<file path="src/rtl/boot_load_ctrl.sv">
// boot_load_ctrl: streams a program image from flash BRAM into instruction memory, then releases processor reset.
// Define BOOT_CHECKSUM_EN to verify a trailing additive checksum word and trap mismatches in an error state.
module boot_load_ctrl #(
   parameter int FLASH_AW   = 10,
   parameter int IMEM_AW    = 8,
   parameter int DATA_W     = 16,
   parameter int FLASH_BASE = 0,
   parameter int PROG_WORDS = 256,
   parameter int RST_HOLD   = 4
) (
   input  logic                clk_in,
   input  logic                rst_n,
   input  logic                start,
   input  logic                reload,
   output logic                flash_en,
   output logic [FLASH_AW-1:0] flash_addr,
   input  logic [DATA_W-1:0]   flash_data,
   output logic                imem_we,
   output logic [IMEM_AW-1:0]  imem_addr,
   output logic [DATA_W-1:0]   imem_data,
   output logic                proc_rst,
   output logic                busy,
   output logic                done,
   output logic                error
);
   localparam int CW = IMEM_AW + 1;
   localparam int HW = RST_HOLD > 1 ? $clog2(RST_HOLD) : 1;
   localparam logic [2:0] IDLE  = 3'd0;
   localparam logic [2:0] LOAD  = 3'd1;
   localparam logic [2:0] DRAIN = 3'd2;
   localparam logic [2:0] HOLD  = 3'd3;
   localparam logic [2:0] RUN   = 3'd4;
`ifdef BOOT_CHECKSUM_EN
   localparam logic [2:0] ERR   = 3'd5;
   logic [DATA_W-1:0] acc;
`endif
   logic [2:0]    state;
   logic [CW-1:0] rd_cnt;
   logic [CW-1:0] wr_cnt;
   logic [HW-1:0] hcnt;
   logic          vld;
   logic          go;
   logic          last_wr;
   always_comb begin
`ifdef BOOT_CHECKSUM_EN
      go = state == IDLE ? start : (state == RUN || state == ERR) ? reload : 1'b0;
`else
      go = state == IDLE ? start : state == RUN ? reload : 1'b0;
`endif
      last_wr = imem_we && imem_addr == IMEM_AW'(PROG_WORDS - 1);
   end
   always_ff @(posedge clk_in or negedge rst_n) begin
      if (!rst_n) begin
         state      <= IDLE;
         flash_en   <= 1'b0;
         flash_addr <= FLASH_AW'(FLASH_BASE);
         rd_cnt     <= '0;
         wr_cnt     <= '0;
         hcnt       <= '0;
         vld        <= 1'b0;
         imem_we    <= 1'b0;
         imem_addr  <= '0;
         imem_data  <= '0;
         proc_rst   <= 1'b1;
         busy       <= 1'b0;
         done       <= 1'b0;
         error      <= 1'b0;
`ifdef BOOT_CHECKSUM_EN
         acc        <= '0;
`endif
      end else begin
         // Data arrives one cycle after the read, so writes trail reads by the valid flag.
         vld     <= flash_en;
         imem_we <= vld;
         if (vld) begin
            imem_data <= flash_data;
            imem_addr <= wr_cnt[IMEM_AW-1:0];
            wr_cnt    <= wr_cnt + 1'b1;
         end
`ifdef BOOT_CHECKSUM_EN
         if (vld && wr_cnt != CW'(PROG_WORDS - 1))
            acc <= acc + flash_data;
`endif
         if (go) begin
            state      <= LOAD;
            flash_en   <= 1'b1;
            flash_addr <= FLASH_AW'(FLASH_BASE);
            rd_cnt     <= CW'(1);
            wr_cnt     <= '0;
            hcnt       <= '0;
            proc_rst   <= 1'b1;
            busy       <= 1'b1;
            done       <= 1'b0;
            error      <= 1'b0;
`ifdef BOOT_CHECKSUM_EN
            acc        <= '0;
`endif
         end else begin
            case (state)
               LOAD:
                  if (rd_cnt == CW'(PROG_WORDS)) begin
                     flash_en <= 1'b0;
                     state    <= DRAIN;
                  end else begin
                     flash_addr <= flash_addr + 1'b1;
                     rd_cnt     <= rd_cnt + 1'b1;
                  end
               DRAIN:
                  if (last_wr) begin
`ifdef BOOT_CHECKSUM_EN
                     // The final word written is the checksum of all preceding words.
                     if (acc != imem_data) begin
                        state <= ERR;
                        busy  <= 1'b0;
                        error <= 1'b1;
                     end else
                        state <= HOLD;
`else
                     state <= HOLD;
`endif
                  end
               HOLD:
                  if (hcnt == HW'(RST_HOLD - 1)) begin
                     state    <= RUN;
                     proc_rst <= 1'b0;
                     busy     <= 1'b0;
                     done     <= 1'b1;
                  end else
                     hcnt <= hcnt + 1'b1;
               default: ;
            endcase
         end
      end
   end
endmodule
</file>
<file path="config.mk">
export PLATFORM = ihp-sg13g2
export DESIGN_NAME = boot_load_ctrl
export DESIGN_NICKNAME = d
export VERILOG_FILES = /design/src/rtl/boot_load_ctrl.sv
export SDC_FILE = /design/constraint.sdc
export NUM_CORES = 1
export LEC_CHECK = 0
export ABC_CLOCK_PERIOD_IN_PS = 1000
export BUFFER_PORTS_ARGS = -buffer_cell sg13g2_buf_2
export CORE_MARGIN = 17
export CORE_UTILIZATION = 30
export DETAILED_ROUTE_END_ITERATION = 16
export GPL_TIMING_DRIVEN = 0
export PLACE_DENSITY_LB_ADDON = 0.1
export SYNTH_ARGS = -nofsm -noshare
export SYNTH_HDL_FRONTEND = slang
export SYNTH_SLANG_ARGS = --single-unit
</file>
<file path="constraint.sdc">
create_clock -name clk_in -period 1 [get_ports clk_in]
set_input_delay 0.05 -clock clk_in [delete_from_list [all_inputs] [get_ports clk_in]]
set_output_delay 0.05 -clock clk_in [all_outputs]
set_load 0.005 [all_outputs]
</file>
==> flow_summary_export.csv, run 1 <==
group,metric,value,unit
outcome,outcome,"finished with violations",
outcome,failed_checks,"fanout limit, setup timing",
drt,via_count,2191,
die,die_y,164,um
cells_and_area,diodes,0,
drt,drc,0,
timing,skew,0.00287,ns
worst_setup_path,crit_path_start_kind,"flip-flop",
synth,syn-cell-area,5040,um^2
grt,gr-usage-all-layers,0.0521,
clock_network,clkTransAtPathRegs,0.03,ns
timing,period_needed,1.01,ns
cells_and_area,final_area,7090,um^2
pwr,switching_share,0.229,
timing,finalWorstSetupSlack,-0.0121,ns
grt,grt_pass1_wl,15200,um
pwr,power.internal,7.02,mW
synth,avgSynthCellArea,20.7,um^2
drt,vias_per_cell,5.58,
pwr,p_seq_frac,0.523,
synth,synthCells,243,
die,die_w,164,um
timing,period_share,1.01,
worst_hold_path,hold_class,"primary input to flip-flop",
worst_setup_path,crit_arrival,1.22,ns
clock_network,htree_levels,4,
die,rows,33,
synth,syn_nets,263,
worst_setup_path,crit_path_start,"state[2]",
worst_setup_path,path_max_fanout,6,
synth,ys_ff_latch,62,
place,place_area,5700,um^2
cells_and_area,drive_gt1_frac,0.356,
drt,drt_iter0_markers,119,
synth,yosysWarnings,1,
drt,firstDrtPassIters,4,
worst_setup_path,cpMaxStageDelayCell,"dfrbpq_2",
worst_setup_path,r2r_setup_slack,-0.01,ns
worst_setup_path,worst-setup-path-type,"flip-flop to flip-flop",
worst_setup_path,r2r-start,"state[2]",
pwr,power_frac_comb,0.268,
grt,overflow,0,
pwr,power_density,1290,nW/um^2
timing,hold_violations,0,
timing,max-slew-margin-rel,0.902,
worst_setup_path,path_delay_family,"simple AND/OR/NAND/NOR gates",
grt,grt_pass1_vias,2276,
cells_and_area,area_growth,40.5,%
synth,ys_seq_area_frac,0.602,
drt,wl,10200,um
timing,fin_tns_setup,-0.0416,ns
timing,holdWs,0.179,ns
die,taps,0,
timing,worst_pin_slew,0.246,ns
grt,grt_max_degree,17,
cells_and_area,num-fill-cells,977,
pwr,p_leak,617,nW
worst_setup_path,crit_path_end_kind,"flip-flop",
pwr,peakVddDrop,20.8,mV
job,maxCapViolations,0,
die,initial_core_util,0.313,
timing,rsz0062_at_grt,"yes",
grt,grt_antenna_before_repair,0,
worst_setup_path,path_cells,"buf_8, nand2b_2, nor2_2, buf_1, nand3_1, mux2_1",
cells_and_area,final_nets,413,
drt,ant_nets,0,
die,io_pins,60,
timing,slew_viol_final,0,
clock_network,clockBufferDepth,2,
clock_network,cts_sinks,62,
worst_setup_path,cp_num_buf_inv,2,
clock_network,cts_made_buffers,17,
place,gp_congestion,0.463,
clock_network,cts_root_buf,"buf_4",
clock_network,cts_tree,"done",
die,die_area,26800,um^2
pwr,power_frac_clock,0.208,
worst_hold_path,hold_start,"start",
worst_setup_path,crit_required,1.21,ns
synth,ys.flop_type,"dfrbpq_1",
synth,synthDistinctLibCells,33,
timing,setup_viol,4,
clock_network,clk_latency,0.33,ns
timing,drv_fanout,1,
die,core,16100,um^2
place,io_buffers,58,
drt,wl_per_cell,25.8,um
place,hpwl,7040,um
worst_setup_path,slowest_delay,0.20,ns
pwr,power_switching,2.09,mW
timing,fmax,988,MHz
[cells in the mapped netlist, types with 2 or more instances]
cell type | n | area, um^2
o21ai_1 | 8 | 72.6
a21oi_1 | 8 | 72.6
nand4_1 | 7 | 76.2
xnor2_1 | 5 | 72.6
nor3_1 | 7 | 63.5
nor4_1 | 5 | 54.4
xor2_1 | 8 | 116
buf_2 | 4 | 36.3
dfrbpq_1 | 62 | 3040
and4_1 | 3 | 43.5
nand3_1 | 13 | 118
buf_1 | 5 | 36.3
and2_1 | 6 | 54.4
or3_1 | 2 | 25.4
nor2_1 | 28 | 203
inv_1 | 15 | 81.6
nor4_2 | 2 | 43.5
mux2_1 | 33 | 599
nand2_1 | 8 | 58.1
[power groups by stage]
stage          Sequential [mW]  Clock [mW]  Combinational (mW)
6_report                  4.77        1.90                2.44
5_1_grt                   4.85        2.06                2.70
4_1_cts                   4.77        1.95                2.03
3_5_place_dp              4.79           0                1.74
3_3_place_gp              4.79           0                1.69
2_1_floorplan             4.70           0                1.12
[state kept, by name, indices dropped and copies added (netlist names)]
signal / count
imem_data: 16
flash_addr: 10
rd_cnt: 9
imem_addr: 8
wr_cnt: 8
state: 3
hcnt: 2
busy: 1
done: 1
flash_en: 1
imem_we: 1
proc_rst: 1
vld: 1
[per-stage QoR]
stage          power [mW]  utilization  std cells  setup slack, ns
2_1_floorplan        5.82            -        243          0.00489
3_3_place_gp         6.48        0.346        301           -0.139
3_5_place_dp         6.52        0.354        319           -0.509
4_1_cts              8.75        0.414        367          -0.0284
5_1_grt              9.61        0.440        393          -0.0801
6_report             9.11        0.440        393          -0.0121
[final timing paths]
check                                endpoint  cells after the start
min in group asynchronous       flash_addr[3]                      3
max in group asynchronous             hcnt[1]                      5
worst max-delay path            flash_addr[3]                      6
worst min register to register            vld                      0
worst max register to register  flash_addr[3]                      6
worst min-delay path                 flash_en                      5
[what timing repair did]
action                                  CTS  global route
setup buffers                            14            28
endpoints found under the hold margin    16             0
pin swaps                                16            26
cloned                                    0             0
hold buffers                             16             0
endpoints found under the setup margin   52            45
resized for setup                        33            38
[area by class of cell]
class                      instances  area, um^2  area share
clock inverter                     2        10.9     0.00154
inverter                          15        81.6      0.0115
tie                                1        7.26     0.00102
multi-input combinational        154        1920       0.271
timing repair buffer             133        1420       0.200
sequential                        62        3060       0.432
buffer                             9         192      0.0271
clock buffer                      17         392      0.0553
[worst min-delay path, cell delays in order]
cell,delay (ns)
buf_2,0.06
mux2_1,0.13
buf_1,0.07
nand2_1,0.11
o21ai_1,0.06
[placed cells by master, fill, tap and decap left out, drive strengths merged, types with 8 or more instances in the layout]
cell type    count
a21oi            8
buf            143
dfrbpq          62
dlygate4sd3     16
inv             17
mux2            33
nand2            9
nand3           13
nor2            29
o21ai            8
xor2             8
[cell families (layout without fill, tap and decap cells)]
| logic type | Yosys count | in the layout | synth area share |
|---|---|---|---|
| buf+inv | 26 | 176 | 0.0381 |
| other cells | 1 | 1 | 0.00144 |
| simple gates | 91 | 91 | 0.171 |
| mux | 33 | 33 | 0.119 |
| flops | 62 | 62 | 0.602 |
| compound gates | 17 | 17 | 0.0313 |
| xor+xnor | 13 | 13 | 0.0374 |
[per-layer routing]
metal   vias up  global-route usage  wire length, um
Metal4        2                   0               81
Metal5        -                   0               11
Metal1     1186                   -                -
Metal3       18              0.0835             4420
Metal2      985               0.130             5640
(Power assumes the default switching activity.)
==> run 2: changes to the inputs <==
==> constraint.sdc (replaced) <==
create_clock -name clk_in -period 1 [get_ports clk_in]
set_input_delay 0.2 -clock clk_in [delete_from_list [all_inputs] [get_ports clk_in]]
set_output_delay 0.2 -clock clk_in [all_outputs]
set_load 0.005 [all_outputs]
==> run 2 against run 1 <==
The flow still finishes with violations (fanout limit, setup timing). Count of clock-buffer cells in the layout stayed put. Final cell count is 4.1% lower. Combinational power is 2% lower. Worst hold slack worse by 0.12 ns. Clock power hardly changed. Critical path depth stayed put. Clock skew hardly changed. Global-route usage hardly changed. Fmax is 0.40% lower. First-iteration DRC count is 31% lower. Largest cell class unchanged.
==> flow_summary_export.csv, run 2 (synthesis gave the netlist of run 1 again) <==
group,metric,value,unit
outcome,outcome,"finished with violations",
outcome,failed_checks,"fanout limit, setup timing",
grt,grt_pass1_wl,15000,um
drt,wl_metal3,4370,um
clock_network,cts_root_buf,"buf_4",
timing,setup_viol,4,
timing,max-slew-margin-rel,0.902,
pwr,peakVddDrop,20.8,mV
drt,firstDrtPassIters,4,
drt,maxUsedRoutingLayer,"Metal4",
timing,fmax,984,MHz
timing,period_needed,1.02,ns
worst_setup_path,path_cells,"buf_8, nor2b_2, nand2_2, buf_1, nor4_2, mux2_1",
worst_setup_path,path_max_fanout,6,
die,rows,33,
timing,rsz0062_at_grt,"yes",
cells_and_area,area_growth,35.3,%
die,initial_core_util,0.313,
cells_and_area,largest-register,"imem_data",
clock_network,clk_latency,0.33,ns
grt,overflow,0,
die,die_y,164,um
timing,period_share,1.02,
timing,skew,0.00283,ns
timing,fin_tns_setup,-0.0392,ns
worst_setup_path,cpMaxStageDelayCell,"dfrbpq_2",
clock_network,clockBufferDepth,2,
grt,grt_antenna_before_repair,0,
place,hpwl,7040,um
grt,grt_max_degree,17,
cells_and_area,drive_gt1_frac,0.371,
place,place_area,5700,um^2
place,gp_congestion,0.463,
worst_setup_path,slowest_delay,0.20,ns
drt,dr_wl_metal4,59,um
drt,ant_nets,0,
cells_and_area,final_area,6820,um^2
die,die_area,26800,um^2
worst_setup_path,crit_arrival,1.23,ns
clock_network,cts_made_buffers,17,
cells_and_area,diodes,0,
die,die_w,164,um
pwr,p_total,9.07,mW
worst_setup_path,worst-setup-path-type,"flip-flop to flip-flop",
cells_and_area,num-fill-cells,994,
place,dp_slack,-0.509,ns
grt,gr-usage-all-layers,0.0517,
clock_network,cts_tree,"done",
cells_and_area,largest_reg_flops,16,
drt,wl_per_cell,26.7,um
drt,wl,10100,um
drt,drt_iter0_markers,82,
job,maxCapViolations,0,
timing,finalWorstSetupSlack,-0.0162,ns
pwr,power_density,1330,nW/um^2
clock_network,clkTransAtPathRegs,0.03,ns
worst_setup_path,crit_path_start_kind,"flip-flop",
die,taps,0,
worst_setup_path,crit_required,1.21,ns
place,io_buffers,58,
drt,routedLengthmetal2,5650,um
cells_and_area,reg_top3,"imem_data x16, flash_addr x10, rd_cnt x9",
drt,drc,0,
grt,grt_pass1_vias,2216,
worst_hold_path,hold_class,"primary input to flip-flop",
clock_network,htree_levels,4,
timing,drv_fanout,1,
cells_and_area,final_common_cell,"buf_2",
cells_and_area,final_nets,397,
timing,slew_viol_final,0,
worst_setup_path,cp_num_buf_inv,2,
pwr,p_leak,627,nW
timing,hold_violations,0,
drt,via_count,2131,
cells_and_area,layout_common_cells,"63 x buf_2, 48 x dfrbpq_1, 45 x buf_1, 33 x mux2_1, 20 x buf_8",
die,io_pins,60,
drt,vias_per_cell,5.65,
timing,worst_pin_slew,0.246,ns
worst_setup_path,path_delay_family,"simple AND/OR/NAND/NOR gates",
worst_setup_path,crit_path_end_kind,"flip-flop",
clock_network,cts_sinks,62,
die,core,16100,um^2
timing,holdWs,0.0594,ns
run 2: final cells by class:
class / count / area, um^2 / share of cell area
plain buffers: 9 / 192 / 0.0282
clock buffers: 17 / 392 / 0.0574
clock inverters: 2 / 10.9 / 0.00160
inverters: 15 / 81.6 / 0.0120
multi-input cells: 154 / 1920 / 0.281
flip-flops and latches: 62 / 3060 / 0.449
tie cells: 1 / 7.26 / 0.00106
repair buffers: 117 / 1160 / 0.170
run 2: layer usage:
layer	track usage	up-vias
Metal4	0	0
Metal2	0.130	965
Metal3	0.0823	12
Metal5	0	-
Metal1	-	1154
run 2: worst paths after layout:
check	cells past startpoint	slack (ns)	startpoint	endpoint
min reg2reg	0	0.21	flash_en	vld
max in group asynchronous	5	0.15	rst_n	hcnt[1]
min in group asynchronous	3	0.41	rst_n	flash_addr[3]
max reg2reg	6	-0.02	state[2]	flash_addr[7]
max	6	-0.02	state[2]	flash_addr[7]
min	2	0.06	flash_data[14]	imem_data[14]
run 2: what timing repair did:
action / 4_1_cts / 5_1_grt
hold buffers: 0 / 0
gates resized for setup: 33 / 38
setup buffers: 14 / 28
gates cloned: 0 / 0
pin swaps: 16 / 26
setup endpoints to repair: 52 / 45
run 2: where the power goes:
group / switching, mW / total (mW) / internal (mW)
registers: 0.372 / 4.77 / 4.40
logic: 1.02 / 2.40 / 1.38
clock network: 0.692 / 1.90 / 1.21
total: 2.09 / 9.07 / 6.99
run 2: worst reg2reg max path: stages (launching register included):
cell      delay [ns]
dfrbpq_2        0.20
buf_8           0.08
nor2b_2         0.11
nand2_2         0.13
buf_1           0.10
nor4_2          0.10
mux2_1          0.18
run 2: metrics by stage:
| stage | std cells | util |
|---|---|---|
| after floorplan | 243 | - |
| after global placement | 301 | 0.346 |
| after detailed placement | 319 | 0.354 |
| after CTS | 351 | 0.397 |
| after global routing | 377 | 0.424 |
| final | 377 | 0.424 |
